$ cat config.mk
export PLATFORM = ihp-sg13g2
export DESIGN_NAME = yutorina_bus_arbiter
export DESIGN_NICKNAME = d
export VERILOG_FILES = /design/src/rtl/yutorina_bus_arbiter.sv
export SDC_FILE = /design/constraint.sdc
export NUM_CORES = 1
export LEC_CHECK = 0
export ABC_AREA = 1
export BUFFER_PORTS_ARGS = -buffer_cell sg13g2_buf_4
export CORE_UTILIZATION = 33
export CTS_CLUSTER_DIAMETER = 50
export DETAILED_ROUTE_END_ITERATION = 10
export PLACE_DENSITY = 0.94
export SYNTH_ARGS = -nofsm -noshare
export SYNTH_HDL_FRONTEND = slang
export SYNTH_SLANG_ARGS = --single-unit
$ cat constraint.sdc
create_clock -name clk -period 1.1 [get_ports clk]
set_input_delay 0.22 -clock clk [delete_from_list [all_inputs] [get_ports clk]]
set_output_delay 0.22 -clock clk [all_outputs]
set_load 0.01 [all_outputs]
$ cat src/rtl/yutorina_bus_arbiter.sv
// Round-robin arbiter that shares one system bus between MASTERS bus masters.
// It muxes the owner onto the slave side and aborts hung accesses with a watchdog.
module yutorina_bus_arbiter #(
    parameter int MASTERS = 4,
    parameter int ADDR_W  = 30,
    parameter int DATA_W  = 32,
    parameter int TIMEOUT = 16
) (
    input  logic                        clk,
    input  logic                        rst,
    input  logic [MASTERS-1:0]          m_req_,
    output logic [MASTERS-1:0]          m_grnt_,
    input  logic [MASTERS*ADDR_W-1:0]   m_addr,
    input  logic [MASTERS-1:0]          m_as_,
    input  logic [MASTERS-1:0]          m_rw,
    input  logic [MASTERS*DATA_W-1:0]   m_w_data,
    output logic [MASTERS-1:0]          m_rdy_,
    output logic [DATA_W-1:0]           m_r_data,
    output logic [ADDR_W-1:0]           s_addr,
    output logic                        s_as_,
    output logic                        s_rw,
    output logic [DATA_W-1:0]           s_w_data,
    input  logic [DATA_W-1:0]           s_r_data,
    input  logic                        s_rdy_,
    output logic [2:0]                  owner,
    output logic                        owned,
    output logic                        bus_err
);

    localparam int CNT_W = (TIMEOUT > 0) ? $clog2(TIMEOUT + 1) : 1;
    localparam logic [CNT_W-1:0] CNT_MAX = CNT_W'(TIMEOUT);

    logic [2:0]         last;
    logic [CNT_W-1:0]   cnt;
    logic [2:0]         pick;
    logic               any_req;
    logic [MASTERS-1:0] grnt_next;
    int                 best_d;
    int                 d;

    logic [ADDR_W-1:0]  sel_addr;
    logic [DATA_W-1:0]  sel_w_data;
    logic               sel_as_;
    logic               sel_rw;
    logic               sel_req;
    logic               hold;
    logic               to_fire;

    // Distance from last+1 (mod MASTERS); the nearest requester wins.
    always_comb begin
        any_req = 1'b0;
        pick    = '0;
        best_d  = MASTERS;
        d       = 0;
        for (int i = 0; i < MASTERS; i++) begin
            d = i - int'(last) - 1;
            if (d < 0) d = d + MASTERS;
            if (!m_req_[i] && d < best_d) begin
                best_d  = d;
                pick    = 3'(i);
                any_req = 1'b1;
            end
        end
        grnt_next = '1;
        for (int i = 0; i < MASTERS; i++)
            if (pick == 3'(i)) grnt_next[i] = 1'b0;
    end

    always_comb begin
        sel_addr   = '0;
        sel_w_data = '0;
        sel_as_    = 1'b1;
        sel_rw     = 1'b1;
        sel_req    = 1'b1;
        for (int i = 0; i < MASTERS; i++) begin
            if (owner == 3'(i)) begin
                sel_addr   = m_addr[i*ADDR_W +: ADDR_W];
                sel_w_data = m_w_data[i*DATA_W +: DATA_W];
                sel_as_    = m_as_[i];
                sel_rw     = m_rw[i];
                sel_req    = m_req_[i];
            end
        end
    end

    assign hold = owned && !sel_req;
    // A real slave ready in the terminal count cycle takes precedence over the abort.
    assign to_fire = owned && (TIMEOUT != 0) && (cnt == CNT_MAX) && s_rdy_;

    always_ff @(posedge clk or posedge rst) begin
        if (rst) begin
            owned   <= 1'b0;
            owner   <= '0;
            last    <= 3'(MASTERS - 1);
            cnt     <= '0;
            m_grnt_ <= '1;
        end else begin
            if (!hold) begin
                if (any_req) begin
                    owned   <= 1'b1;
                    owner   <= pick;
                    last    <= pick;
                    m_grnt_ <= grnt_next;
                end else begin
                    owned   <= 1'b0;
                    m_grnt_ <= '1;
                end
            end
            if (hold && (TIMEOUT != 0) && !sel_as_ && s_rdy_ && !to_fire)
                cnt <= cnt + 1'b1;
            else
                cnt <= '0;
        end
    end

    always_comb begin
        m_rdy_ = '1;
        for (int i = 0; i < MASTERS; i++)
            if (owned && owner == 3'(i)) m_rdy_[i] = to_fire ? 1'b0 : s_rdy_;
    end

    assign s_addr   = owned ? sel_addr : '0;
    assign s_as_    = owned ? (sel_as_ | to_fire) : 1'b1;
    assign s_rw     = owned ? sel_rw : 1'b1;
    assign s_w_data = owned ? sel_w_data : '0;
    assign m_r_data = (owned && !to_fire) ? s_r_data : '0;
    assign bus_err  = to_fire;

endmodule

==> metrics.log, run 1 <==
INFO  metric place.detailed.instances = roughly 840
INFO  metric synth_commonest_cells = sg13g2_a22oi_1, sg13g2_a21oi_1, sg13g2_nand2_1, sg13g2_nor2b_1, sg13g2_buf_1
INFO  metric cts.path.max_buffers = 2
INFO  metric area_contributors_post_synth = sg13g2_a22oi_1, sg13g2_dfrbpq_1, sg13g2_a21oi_1, sg13g2_nor2b_1, sg13g2_nand2_1
INFO  metric worst-endpoint-pin-kind = top-level output
INFO  metric placed_cell_area = approximately 11000 µm²
INFO  metric crit_endpoint = s_addr[25]
INFO  metric pin_count_of_the_biggest_net_entering_global_routing = 9
INFO  metric yosysSeqAreaShare = 0.167
INFO  metric number_of_buffers_inserted_during_clock_tree_synthesis = 3
INFO  metric postSynthRegisterBits = 14
INFO  metric mappedNetlistNets = slightly below 700
INFO  metric top_level_ports = around 400
INFO  metric syn-instance-count = 380
INFO  metric hpwlAfterDp = ~28000 µm
INFO  metric initial_utilization = 0.337
INFO  metric ctsHtreeMaxLevel = 1
INFO  metric syn_avg_cell_area = 10.8 µm²
INFO  metric netlist_area = 4110 µm²
INFO  metric synth_warnings = 1
INFO  metric netlist-cell-type-count = 24
INFO  metric predominant_post_synthesis_flop_cell = sg13g2_dfrbpq_1
INFO  metric error_message = [ERROR DPL-0038] Utilization greater than 100%, impossible to legalize
INFO  metric gp_congestion = approximately 0.65
INFO  metric synth.most_common_cell = sg13g2_a22oi_1
INFO  metric core_rows = 29
INFO  metric clockRootBuffer = sg13g2_buf_4
INFO  metric die-height = roughly 150 µm
INFO  metric yosysChipArea = 4110 µm²
INFO  metric failing_step = global routing (5_1_grt)
INFO  metric clock-sinks = 14
INFO  metric netlist.area_leader.share = 0.335
INFO  metric hold_buffers = 0
INFO  metric run_status = did not finish
INFO  metric floorplan.die.width = approximately 150 µm
INFO  metric io_buffer_count = about 400
INFO  metric library_cell_with_the_largest_summed_area_after_synthesis = sg13g2_a22oi_1
-- repair_timing --
action	4_1_cts
gates cloned	0
pin swaps	67
resized for setup	110
hold endpoints to repair	0
setup endpoints to repair	110
setup buffers	22
-- stage by stage --
stage	util	setup slack (ns)
3_3_place_gp	0.881	-0.0535
2_1_floorplan	-	0.0286
4_1_cts	0.963	-0.233
3_5_place_dp	0.882	-0.248
-- cells by family after synthesis --
family          count (synthesis)  share of synthesized area
other cells                     1                    0.00177
simple gates                  101                      0.213
buf+inv                        61                      0.114
xor+xnor                        1                    0.00353
flops                          14                      0.167
compound gates                202                      0.501
==> run 2: changes to the inputs <==
--- a/config.mk
+++ b/config.mk
@@ -7,10 +7,9 @@
 export LEC_CHECK = 0
 export ABC_AREA = 1
 export BUFFER_PORTS_ARGS = -buffer_cell sg13g2_buf_4
-export CORE_UTILIZATION = 33
-export CTS_CLUSTER_DIAMETER = 50
+export CORE_UTILIZATION = 30
 export DETAILED_ROUTE_END_ITERATION = 10
-export PLACE_DENSITY = 0.94
+export PLACE_DENSITY_LB_ADDON = 0.15
 export SYNTH_ARGS = -nofsm -noshare
 export SYNTH_HDL_FRONTEND = slang
 export SYNTH_SLANG_ARGS = --single-unit
==> run 2 against run 1 <==
Compared with the run above: the flow now finishes, with violations (setup timing); synthesized cell count unchanged; area after synthesis unchanged.
==> metrics.log, run 2 <==
INFO  metric grt_pass1_wl = approximately 45000 µm
INFO  metric mostFrequentLayoutCell = sg13g2_buf_4
INFO  metric tapCellCount = 0
INFO  metric cts.path.max_buffers = 2 (unchanged)
INFO  metric timing.final.setup_violations = 114
INFO  metric synth_warnings = 1 (unchanged)
INFO  metric critical_path_peak_fanout = 8
INFO  metric gp_congestion = 0.737 (was 0.653)
INFO  metric drive_gt1_frac = 0.651
INFO  metric top_level_ports = 404 (unchanged)
INFO  metric hold_path_class = in -> reg
INFO  metric postRouteAntennaNets = 0
INFO  metric drt_iter0_drc = between 600 and 700
INFO  metric post-route-worst-setup-slack = -0.296 ns
INFO  metric route.detailed.wl_per_inst = 41.5 µm
INFO  metric violations = setup timing
INFO  metric placed_cell_area = 10700 µm² (was 10800 µm²)
INFO  metric netlist_area = 4110 µm² (unchanged)
INFO  metric path_cells = buf_8 -> nor2_2 -> buf_8 -> buf_16 -> a22oi_1 -> a21oi_1 -> buf_4
INFO  metric vdd.ir_drop.worst = 21.0 mV
INFO  metric postLayoutCellArea = roughly 12000 µm²
INFO  metric routed-wl-metal4 = about 4400 µm
INFO  metric reg_top3 = cnt (5), m_grnt_ (4)
INFO  metric post-route-period-util = 1.27
INFO  metric antennaDiodeCount = 0
INFO  metric power_frac_comb = 0.886
INFO  metric p_leak = roughly 270 nW
INFO  metric hold_buffers = 0 (unchanged)
INFO  metric finalClockSkew = 0.00402 ns
INFO  metric min-delay-start = m_req_[3]
INFO  metric finalWorstPathRequiredPeriod = around 1.4 ns
INFO  metric hold_viol = 0
INFO  metric fanout_violations = 0
INFO  metric first_global_vias = around 5000
INFO  metric synth_commonest_cells = sg13g2_a22oi_1, sg13g2_a21oi_1, sg13g2_nand2_1, sg13g2_nor2b_1, sg13g2_buf_1 (unchanged)
INFO  metric critical_path_required = 0.88 ns
INFO  metric max_ffs_per_register = 5
INFO  metric hpwlAfterDp = 27900 µm (was 28400 µm)
INFO  metric syn_avg_cell_area = 10.8 µm² (unchanged)
INFO  metric hold_slack = around 0.24 ns
INFO  metric io_buffer_count = 402 (unchanged)
INFO  metric predominant_post_synthesis_flop_cell = sg13g2_dfrbpq_1 (unchanged)
INFO  metric power.density_cell_area = around 900 nW/µm²
INFO  metric vias = ~5800
INFO  metric wirelength = around 36000 µm
INFO  metric mappedNetlistNets = 675 (unchanged)
INFO  metric preCtsSetupSlack = -0.135 ns (was -0.248 ns)
INFO  metric yosysChipArea = 4110 µm² (unchanged)
INFO  metric area_of_the_multi_input_gates = ~3200 µm²
INFO  metric internal_power = about 6.4 mW
INFO  metric layout-area-overhead-vs-synth = 193%
INFO  metric ff_latch_area = about 700 µm²
INFO  metric worstSetupStartpointType = flop
INFO  metric postSynthRegisterBits = 14 (unchanged)
INFO  metric power.sequential.fraction = 0.095
INFO  metric max_slew_margin = 0.897
INFO  metric critical_path_arrival = ~1.2 ns
INFO  metric power.net_switching = 4.26 mW
INFO  metric top_register = cnt
INFO  metric netlist-cell-type-count = 24 (unchanged)
INFO  metric netlist.area_leader.share = 0.335 (unchanged)
INFO  metric run_status = complete, but fails checks (was did not finish)
INFO  metric final_cell_mix = sg13g2_buf_4, sg13g2_a22oi_1, sg13g2_buf_8, sg13g2_a21oi_1, sg13g2_buf_1
INFO  metric tritoncts_clock_tree = built
INFO  metric reg2reg_from = owner[1]
INFO  metric clockRootBuffer = sg13g2_buf_4 (unchanged)
INFO  metric drv_slew = 0
INFO  metric ctsHtreeMaxLevel = 1 (unchanged)
INFO  metric floorplan.die.width = 152 µm (was 147 µm)
INFO  metric final_net_count = about 1200
INFO  metric die_area = 23100 µm²
INFO  metric simple_gate_area_share_of_the_yosys_netlist = 0.213 (unchanged)
INFO  metric area_contributors_post_synth = sg13g2_a22oi_1, sg13g2_dfrbpq_1, sg13g2_a21oi_1, sg13g2_nor2b_1, sg13g2_nand2_1 (unchanged)
INFO  metric max_slew.worst_pin.slew = roughly 0.26 ns
INFO  metric fmaxAchievable = 716 MHz
INFO  metric wl_metal3 = roughly 15000 µm
INFO  metric fp.coreArea = approximately 13000 µm²
INFO  metric remaining_drc_errors = 0
INFO  metric setup_tns = -25.94 ns
INFO  metric initial_utilization = 0.311 (was 0.337)
INFO  metric number_of_buffers_inserted_during_clock_tree_synthesis = 3 (unchanged)
INFO  metric path_clk_slew = ~0.05 ns
INFO  metric synth.most_common_cell = sg13g2_a22oi_1 (unchanged)
INFO  metric wl_metal2 = approximately 16000 µm
INFO  metric crit_path_frequent_cell = sg13g2_buf_8
INFO  metric yosysSeqAreaShare = 0.167 (unchanged)
INFO  metric library_cell_with_the_largest_summed_area_after_synthesis = sg13g2_a22oi_1 (unchanged)
INFO  metric grt_setup_unrepaired = true
INFO  metric cp-end-kind = output port
INFO  metric clock-sinks = 14 (unchanged)
INFO  metric core_rows = 30 (was 29)
INFO  metric area_fraction_in_compound_gates_after_synthesis = 0.501 (unchanged)
INFO  metric switching_share = 0.401
INFO  metric synth_comb_area_leader = compound AO/OA/AOI/OAI gates (unchanged)
INFO  metric syn-instance-count = 380 (unchanged)
INFO  metric grt_use_total = 0.179
INFO  metric worst_skew_pair.late_latency = ~0.18 ns
INFO  metric synth-xor-area-share = 0.00353 (unchanged)
INFO  metric final.fill_count = between 300 and 400
INFO  metric critical_path.startpoint = owner[0]
INFO  metric firstDrtPassIters = 5
INFO  metric maxCapViolCount = 0
INFO  metric cpPeakStageDelay = roughly 0.23 ns
INFO  metric die-height = 152 µm (was 147 µm)
INFO  metric antenna_found_initial = 0
INFO  metric setup.worst_path.class = reg -> out
INFO  metric pin_count_of_the_biggest_net_entering_global_routing = 9
INFO  metric clkPwrFrac = 0.019
INFO  metric via_per_inst = between 6 and 7
INFO  metric grt.overflow.total = 0
INFO  metric multiplexer_share_of_the_synthesized_area = 0 (unchanged)
INFO  metric critPathSlowestCell = sg13g2_dfrbpq_2
==> run 2: logic make-up after synthesis <==
family,after synthesis
AOI/OAI and AO/OA,202
and+or+nand+nor,101
buffers and inverters,61
DFF,14
xor gates and xnor gates,1
other,1
==> run 2: cell type report <==
| cell class | count | area share |
|---|---|---|
| flip-flops and latches | 14 | 0.0579 |
| inverters | 24 | 0.0130 |
| repair buffers | 521 | 0.656 |
| clock buffers | 3 | 0.00362 |
| tie cells | 1 | 0.000603 |
| multi-input cells | 304 | 0.269 |
==> run 2: timing repair <==
| item | in CTS | in global routing |
|---|---|---|
| setup buffers | 18 | 7 |
| gates resized for setup | 85 | 88 |
| pin swaps | 63 | 49 |
| setup endpoints to repair | 114 | 114 |
| gates cloned | 0 | 0 |
==> run 2: path summary, 6_finish.rpt <==
kind,end,slack (ns),cells past startpoint
worst max-delay path,s_addr[28],-0.30,7
worst min-delay path,owned,0.24,2
worst max register to register,cnt[2],-0.25,12
worst min register to register,m_grnt_[1],0.30,2
max in group asynchronous,cnt[2],0.51,3
min in group asynchronous,owner[0],0.39,2
==> run 2: through the flow <==
stage / std cells / power (mW) / util
floorplan: 380 / 3.63 / -
global route: 867 / 11.0 / 0.910
detailed placement: 842 / 8.06 / 0.808
global placement: 842 / 7.88 / 0.808
finish: 867 / 10.6 / 0.910
CTS: 861 / 9.08 / 0.860
==> run 2: metal layers <==
| layer | track usage | part of all wire | vias up |
|---|---|---|---|
| Metal5 | 0 | 0.0031 | - |
| Metal4 | 0.0141 | 0.12 | 23 |
| Metal3 | 0.271 | 0.42 | 535 |
| Metal2 | 0.455 | 0.46 | 2762 |
| Metal1 | - | - | 2432 |
==> run 2: worst max-delay path, delay by kind of cell, from the launching register on <==
kind / cells / cell delay, ns
simple gates: 1 / 0.11
compound gates: 2 / 0.20
flops: 1 / 0.23
buf+inv: 4 / 0.46
==> run 2: power groups by stage <==
| stage | Combinational, mW | Clock (mW) | Sequential [mW] |
|---|---|---|---|
| floorplan | 2.64 | 0 | 0.991 |
| global placement | 6.91 | 0 | 0.971 |
| detailed placement | 7.08 | 0 | 0.983 |
| CTS | 7.90 | 0.203 | 0.983 |
| global route | 9.80 | 0.222 | 1.01 |
| finish | 9.41 | 0.202 | 1.00 |
Note: power is estimated with default switching activity, not from simulation.
==> run 3: changes to the inputs <==
==> constraint.sdc (replaced) <==
create_clock -name clk -period 1.1 [get_ports clk]
set_input_delay 0.11 -clock clk [delete_from_list [all_inputs] [get_ports clk]]
set_output_delay 0.11 -clock clk [all_outputs]
set_load 0.01 [all_outputs]
==> run 3 against run 2 <==
Compared with the run above: the run still ends with setup timing unresolved; clock power is essentially flat; sequential power is essentially flat; fmax grew 2.8%; first-iteration DRC count grew 27%; worst setup slack gained 0.038 ns; cell count grew 1.2%; register-to-register slack gained 0.03 ns; critical path type unchanged; critical endpoint is now s_w_data[13]; largest power group unchanged.
==> metrics.log, run 3 (synthesis gave the netlist of run 2 again) <==
INFO  metric run_status = complete, but fails checks (unchanged)
INFO  metric violations = setup timing (unchanged)
INFO  metric top_level_ports = 404 (unchanged)
INFO  metric via_per_inst = 7.15 (was 6.63)
INFO  metric wl_metal2 = 17800 µm (was 16400 µm)
INFO  metric wirelength = 40900 µm (was 36000 µm)
INFO  metric max_slew_margin = 0.926 (was 0.897)
INFO  metric critical_path_peak_fanout = 6 (was 8)
INFO  metric drt_iter0_drc = 845 (was 664)
INFO  metric wl_metal3 = 16300 µm (was 15000 µm)
INFO  metric tritoncts_clock_tree = built (unchanged)
INFO  metric post-route-period-util = 1.23 (was 1.27)
INFO  metric timing.final.setup_violations = 113 (was 114)
INFO  metric vdd.ir_drop.worst = 32.6 mV (was 21.0 mV)
INFO  metric grt_use_total = 0.182 (was 0.179)
INFO  metric post-route-worst-setup-slack = -0.258 ns (was -0.296 ns)
INFO  metric top_register = cnt (unchanged)
INFO  metric vias = 6272 (was 5752)
INFO  metric clockRootBuffer = sg13g2_buf_4 (unchanged)
INFO  metric hold_buffers = 0 (unchanged)
INFO  metric cts.path.max_buffers = 2 (unchanged)
INFO  metric hpwlAfterDp = 27900 µm (about the same)
INFO  metric dr_top_layer = Metal5 (unchanged)
INFO  metric routed-wl-metal4 = 6670 µm (was 4410 µm)
INFO  metric grt_setup_unrepaired = true (unchanged)
INFO  metric io_buffer_count = 402 (unchanged)
INFO  metric grt_pass1_wl = 45400 µm (was 44900 µm)
INFO  metric power.density_cell_area = 925 nW/µm² (was 882 nW/µm²)
INFO  metric place.detailed.instances = 828 (was 842)
INFO  metric layout-area-overhead-vs-synth = 210% (was 193%)
INFO  metric fp.coreArea = 13200 µm² (unchanged)
INFO  metric floorplan.die.width = 152 µm (unchanged)
INFO  metric cp-end-kind = output port (unchanged)
INFO  metric clock-sinks = 14 (unchanged)
INFO  metric grt.overflow.total = 0 (unchanged)
INFO  metric max_slew.worst_pin.slew = 0.186 ns (was 0.258 ns)
INFO  metric final_cell_mix = sg13g2_buf_4, sg13g2_a22oi_1, sg13g2_buf_8, sg13g2_a21oi_1, sg13g2_buf_1 (unchanged)
INFO  metric first_global_vias = 4945 (was 4883)
INFO  metric antenna_found_initial = 0 (unchanged)
INFO  metric finalWorstPathRequiredPeriod = 1.36 ns (was 1.40 ns)
INFO  metric antennaDiodeCount = 0 (unchanged)
INFO  metric critical_path_required = 0.99 ns (was 0.88 ns)
INFO  metric die_area = 23100 µm² (unchanged)
INFO  metric postRouteAntennaNets = 0 (unchanged)
INFO  metric mostFrequentLayoutCell = sg13g2_buf_4 (unchanged)
INFO  metric p_leak = 276 nW (was 273 nW)
INFO  metric die-height = 152 µm (unchanged)
INFO  metric core_rows = 30 (unchanged)
INFO  metric preCtsSetupSlack = -0.0581 ns (was -0.135 ns)
INFO  metric drive_gt1_frac = 0.664 (was 0.651)
INFO  metric max_ffs_per_register = 5 (unchanged)
INFO  metric hold_viol = 0 (unchanged)
INFO  metric worst_skew_pair.late_latency = 0.17 ns (was 0.18 ns)
INFO  metric instances_no_fill = 877 (was 867)
INFO  metric hold_path_class = in -> reg (unchanged)
INFO  metric route.detailed.wl_per_inst = 46.7 µm (was 41.5 µm)
INFO  metric setup.worst_path.class = reg -> out (unchanged)
INFO  metric initial_utilization = 0.311 (unchanged)
INFO  metric pin_count_of_the_biggest_net_entering_global_routing = 9 (unchanged)
INFO  metric reg_top3 = cnt (5), m_grnt_ (4) (unchanged)
INFO  metric number_of_buffers_inserted_during_clock_tree_synthesis = 3 (unchanged)
INFO  metric final_net_count = 1174 (was 1164)
INFO  metric fanout_violations = 0 (unchanged)
INFO  metric path_clk_slew = 0.05 ns (about the same)
INFO  metric ctsHtreeMaxLevel = 1 (unchanged)
INFO  metric fmaxAchievable = 736 MHz (was 716 MHz)
INFO  metric critical_path_arrival = 1.25 ns (was 1.18 ns)
INFO  metric remaining_drc_errors = 0 (unchanged)
INFO  metric drv_slew = 0 (unchanged)
INFO  metric finalClockSkew = 0.00227 ns (was 0.00402 ns)
INFO  metric firstDrtPassIters = 4 (was 5)
INFO  metric tapCellCount = 0 (unchanged)
INFO  metric worstSetupStartpointType = flop (unchanged)
INFO  metric gp_congestion = 0.770 (was 0.737)
INFO  metric maxCapViolCount = 0 (unchanged)
## run 3: cell types whose count changed in the layout (fill, tap and decap cells not counted), sizes merged
cell  previous run  this run
buf            524       534
## run 3: layer usage
metal	GRT usage	vias to the layer above
Metal5	0	-
Metal4	0.0163	26
Metal3	0.277	740
Metal2	0.460	3052
Metal1	-	2454
## run 3: final cells by class
cell class | instances | area (µm²)
repair buffers | 531 | 8570
clock buffers | 3 | 43.5
multi-input cells | 304 | 3250
fillers | 174 | 499
inverters | 24 | 160
flip-flops and latches | 14 | 697
tie cells | 1 | 7.26
## run 3: per-stage QoR
stage	instance area, µm²	TNS [ns]	hold WS, ns	total power [mW]	utilization
detailed placement	10400	-1.01	0.285	7.64	0.789
global placement	10400	0	0.282	7.48	0.789
global route	12700	-24.15	0.116	12.1	0.962
floorplan	4110	0	0.200	3.63	-
finish	12700	-18.11	0.127	11.8	0.962
CTS	11400	-6.17	0.116	8.93	0.862
## run 3: final timing paths
path	startpoint	to	slack, ns	depth (start not counted)
worst max-delay path	owner[0]	s_w_data[13]	-0.26	9
worst max register to register	owner[0]	last[0]	-0.22	11
min in group asynchronous	rst	owner[1]	0.28	2
max in group asynchronous	rst	cnt[1]	0.61	3
worst min register to register	m_grnt_[0]	m_grnt_[0]	0.31	2
worst min-delay path	m_req_[3]	owned	0.13	2
## run 3: report_power, final
part           internal, mW  switching (mW)
sequential            0.910          0.0973
combinational          6.09            4.47
clock                 0.101          0.0999
## run 3: what timing repair did
item / in CTS / in global routing
gates resized for setup: 125 / 122
setup buffers: 23 / 28
setup endpoints to repair: 101 / 114
pin swaps: 62 / 65
## run 3: worst max-delay path: stages (launching register included)
cell,delay (ns)
sg13g2_dfrbpq_2,0.24
sg13g2_buf_2,0.10
sg13g2_nand2_2,0.09
sg13g2_inv_4,0.09
sg13g2_buf_8,0.10
sg13g2_buf_16,0.07
sg13g2_buf_16,0.06
sg13g2_a22oi_1,0.07
sg13g2_a21oi_1,0.11
sg13g2_buf_4,0.13
==> run 4: changes to the inputs <==
--- a/config.mk
+++ b/config.mk
@@ -9,7 +9,8 @@
 export BUFFER_PORTS_ARGS = -buffer_cell sg13g2_buf_4
 export CORE_UTILIZATION = 30
 export DETAILED_ROUTE_END_ITERATION = 10
-export PLACE_DENSITY_LB_ADDON = 0.15
+export MAX_ROUTING_LAYER = Metal4
+export PLACE_DENSITY = 0.88
 export SYNTH_ARGS = -nofsm -noshare
 export SYNTH_HDL_FRONTEND = slang
 export SYNTH_SLANG_ARGS = --single-unit
==> run 4 against run 3 <==
Compared with the run above: the flow still finishes with violations (setup timing); critical path depth down 3; non-clock buffer count down 3; register-to-register slack better by 0.09 ns; critical path type unchanged; critical endpoint is now s_addr[28]; highest routed layer is now Metal4.
==> metrics.log, run 4 (synthesis gave the netlist of run 2 again) <==
INFO  metric initial_utilization = 0.311 (unchanged)
INFO  metric maxCapViolCount = 0 (unchanged)
INFO  metric hold_viol = 0 (unchanged)
INFO  metric drive_gt1_frac = 0.680 (was 0.664)
INFO  metric firstDrtPassIters = 6 (was 4)
INFO  metric post-route-worst-setup-slack = -0.204 ns (was -0.258 ns)
INFO  metric critical_path_peak_fanout = 6 (unchanged)
INFO  metric path_clk_slew = 0.06 ns (was 0.05 ns)
INFO  metric finalWorstPathRequiredPeriod = 1.30 ns (was 1.36 ns)
INFO  metric top_level_ports = 404 (unchanged)
INFO  metric drt_iter0_drc = 792 (was 845)
INFO  metric violations = setup timing (unchanged)
INFO  metric tapCellCount = 0 (unchanged)
INFO  metric clock-sinks = 14 (unchanged)
INFO  metric worst_skew_pair.late_latency = 0.18 ns (was 0.17 ns)
INFO  metric mostFrequentLayoutCell = sg13g2_buf_4 (unchanged)
INFO  metric hold_path_class = in -> reg (unchanged)
INFO  metric wirelength = 39300 µm (was 40900 µm)
INFO  metric fanout_violations = 0 (unchanged)
INFO  metric p_leak = 273 nW (was 276 nW)
INFO  metric reg_top3 = cnt (5), m_grnt_ (4) (unchanged)
INFO  metric final_cell_mix = sg13g2_buf_4, sg13g2_a22oi_1, sg13g2_buf_8, sg13g2_a21oi_1, sg13g2_buf_1 (unchanged)
INFO  metric power.net_switching = 4.76 mW (was 4.67 mW)
INFO  metric clockRootBuffer = sg13g2_buf_4 (unchanged)
INFO  metric floorplan.die.width = 152 µm (unchanged)
INFO  metric fmaxAchievable = 767 MHz (was 736 MHz)
INFO  metric vdd.ir_drop.worst = 21.5 mV (was 32.6 mV)
INFO  metric fp.coreArea = 13200 µm² (unchanged)
INFO  metric max_ffs_per_register = 5 (unchanged)
INFO  metric power.density_cell_area = 935 nW/µm² (was 925 nW/µm²)
INFO  metric die-height = 152 µm (unchanged)
INFO  metric drv_slew = 0 (unchanged)
INFO  metric first_global_vias = 5122 (was 4945)
INFO  metric grt.overflow.total = 0 (unchanged)
INFO  metric critical_path_arrival = 1.19 ns (was 1.25 ns)
INFO  metric clkPwrFrac = 0.019 (was 0.017)
INFO  metric grt_pass1_wl = 45700 µm (was 45400 µm)
INFO  metric power_frac_comb = 0.894 (was 0.897)
INFO  metric postRouteAntennaNets = 0 (unchanged)
INFO  metric grt_use_total = 0.250 (was 0.182)
INFO  metric hold_buffers = 0 (unchanged)
INFO  metric switching_share = 0.406 (was 0.397)
INFO  metric p_total = 11.7 mW (was 11.8 mW)
INFO  metric max_slew.worst_pin.slew = 0.230 ns (was 0.186 ns)
INFO  metric hpwlAfterDp = 27400 µm (was 27900 µm)
INFO  metric placed_cell_area = 10500 µm² (was 10400 µm²)
INFO  metric finalClockSkew = 0.00418 ns (was 0.00227 ns)
INFO  metric timing.final.setup_violations = 113 (unchanged)
INFO  metric power.sequential.fraction = 0.087 (was 0.086)
INFO  metric vias = 6198 (was 6272)
INFO  metric internal_power = 6.97 mW (was 7.10 mW)
INFO  metric critical_path_required = 0.99 ns (about the same)
INFO  metric top_register = cnt (unchanged)
INFO  metric antennaDiodeCount = 0 (unchanged)
INFO  metric post-route-period-util = 1.19 (was 1.23)
INFO  metric postLayoutCellArea = 12500 µm² (was 12700 µm²)
INFO  metric via_per_inst = 7.09 (was 7.15)
INFO  metric route.detailed.wl_per_inst = 45.0 µm (was 46.7 µm)
INFO  metric final_net_count = 1171 (was 1174)
INFO  metric antenna_found_initial = 0 (unchanged)
INFO  metric gp_congestion = 0.883 (was 0.770)
INFO  metric run_status = complete, but fails checks (unchanged)
INFO  metric cp-end-kind = output port (unchanged)
INFO  metric pin_count_of_the_biggest_net_entering_global_routing = 9 (unchanged)
INFO  metric core_rows = 30 (unchanged)
INFO  metric setup.worst_path.class = reg -> out (unchanged)
INFO  metric number_of_buffers_inserted_during_clock_tree_synthesis = 3 (unchanged)
INFO  metric cts.path.max_buffers = 2 (unchanged)
INFO  metric die_area = 23100 µm² (unchanged)
INFO  metric layout-area-overhead-vs-synth = 205% (was 210%)
INFO  metric io_buffer_count = 402 (unchanged)
INFO  metric ctsHtreeMaxLevel = 1 (unchanged)
INFO  metric max_slew_margin = 0.908 (was 0.926)
INFO  metric worstSetupStartpointType = flop (unchanged)
INFO  metric remaining_drc_errors = 0 (unchanged)
INFO  metric grt_setup_unrepaired = true (unchanged)
INFO  metric tritoncts_clock_tree = built (unchanged)
-- run 4: changes by cell type in the layout (fill, tap and decap cells not counted), moves of 4 or more --
cell / delta
sg13g2_nor2b_2: -4
sg13g2_nand2_2: +9
sg13g2_nand2_1: -9
sg13g2_nor2b_1: +4
sg13g2_buf_16: -8
sg13g2_a21oi_1: -5
sg13g2_a21oi_2: +5
-- run 4: routing by layer --
layer	share of wire	vias up	track usage	routed length [µm]
Metal1	-	2436	-	-
Metal2	0.46	3060	0.466	18200
Metal3	0.39	702	0.263	15500
Metal4	0.14	0	0.0167	5600
Metal5	0	-	-	0
-- run 4: power by group through the flow --
| stage | sequential, mW | combinational [mW] | clock [mW] |
|---|---|---|---|
| 4_1_cts | 0.991 | 8.66 | 0.199 |
| 6_report | 1.03 | 10.5 | 0.217 |
| 3_5_place_dp | 0.989 | 6.84 | 0 |
| 2_1_floorplan | 0.991 | 2.64 | 0 |
| 3_3_place_gp | 0.979 | 6.64 | 0 |
| 5_1_grt | 1.03 | 10.8 | 0.230 |
-- run 4: what timing repair did --
| item | 4_1_cts | 5_1_grt |
|---|---|---|
| setup buffers | 29 | 26 |
| endpoints found under the setup margin | 98 | 114 |
| gates resized for setup | 129 | 124 |
| pin swaps | 51 | 49 |
-- run 4: path summary, 6_finish.rpt --
path | start | to | slack (ns) | depth (start not counted)
setup / recovery | owner[1] | s_addr[28] | -0.20 | 6
hold / removal | m_req_[3] | owned | 0.13 | 2
setup reg to reg | owner[1] | cnt[1] | -0.13 | 8
hold reg to reg | m_grnt_[3] | m_grnt_[3] | 0.33 | 2
max in group asynchronous | rst | m_grnt_[3] | 0.58 | 3
min in group asynchronous | rst | m_grnt_[0] | 0.32 | 2
-- run 4: cell type report --
type	count	area, µm²
Timing Repair Buffer	528	8320
Multi-Input combinational cell	304	3320
Sequential cell	14	693
Fill cell	222	686
Inverter	24	160
Clock buffer	3	43.5
Tie cell	1	7.26
-- run 4: critical path, stage by stage, from the launching register on --
cell	delay [ns]
sg13g2_dfrbpq_2	0.24
sg13g2_nor2_2	0.15
sg13g2_buf_8	0.14
sg13g2_buf_2	0.11
sg13g2_a22oi_1	0.12
sg13g2_a21oi_1	0.14
sg13g2_buf_4	0.13
-- run 4: metrics by stage --
step	util	std cells	hold WS [ns]	worst slack (ns)	setup TNS [ns]
2_1_floorplan	-	380	0.200	0.136	0
3_3_place_gp	0.793	829	0.285	0.0152	0
3_5_place_dp	0.793	829	0.287	-0.0403	-0.415
4_1_cts	0.881	860	0.122	-0.0917	-4.14
5_1_grt	0.948	874	0.127	-0.240	-18.46
6_report	0.948	874	0.129	-0.204	-12.83
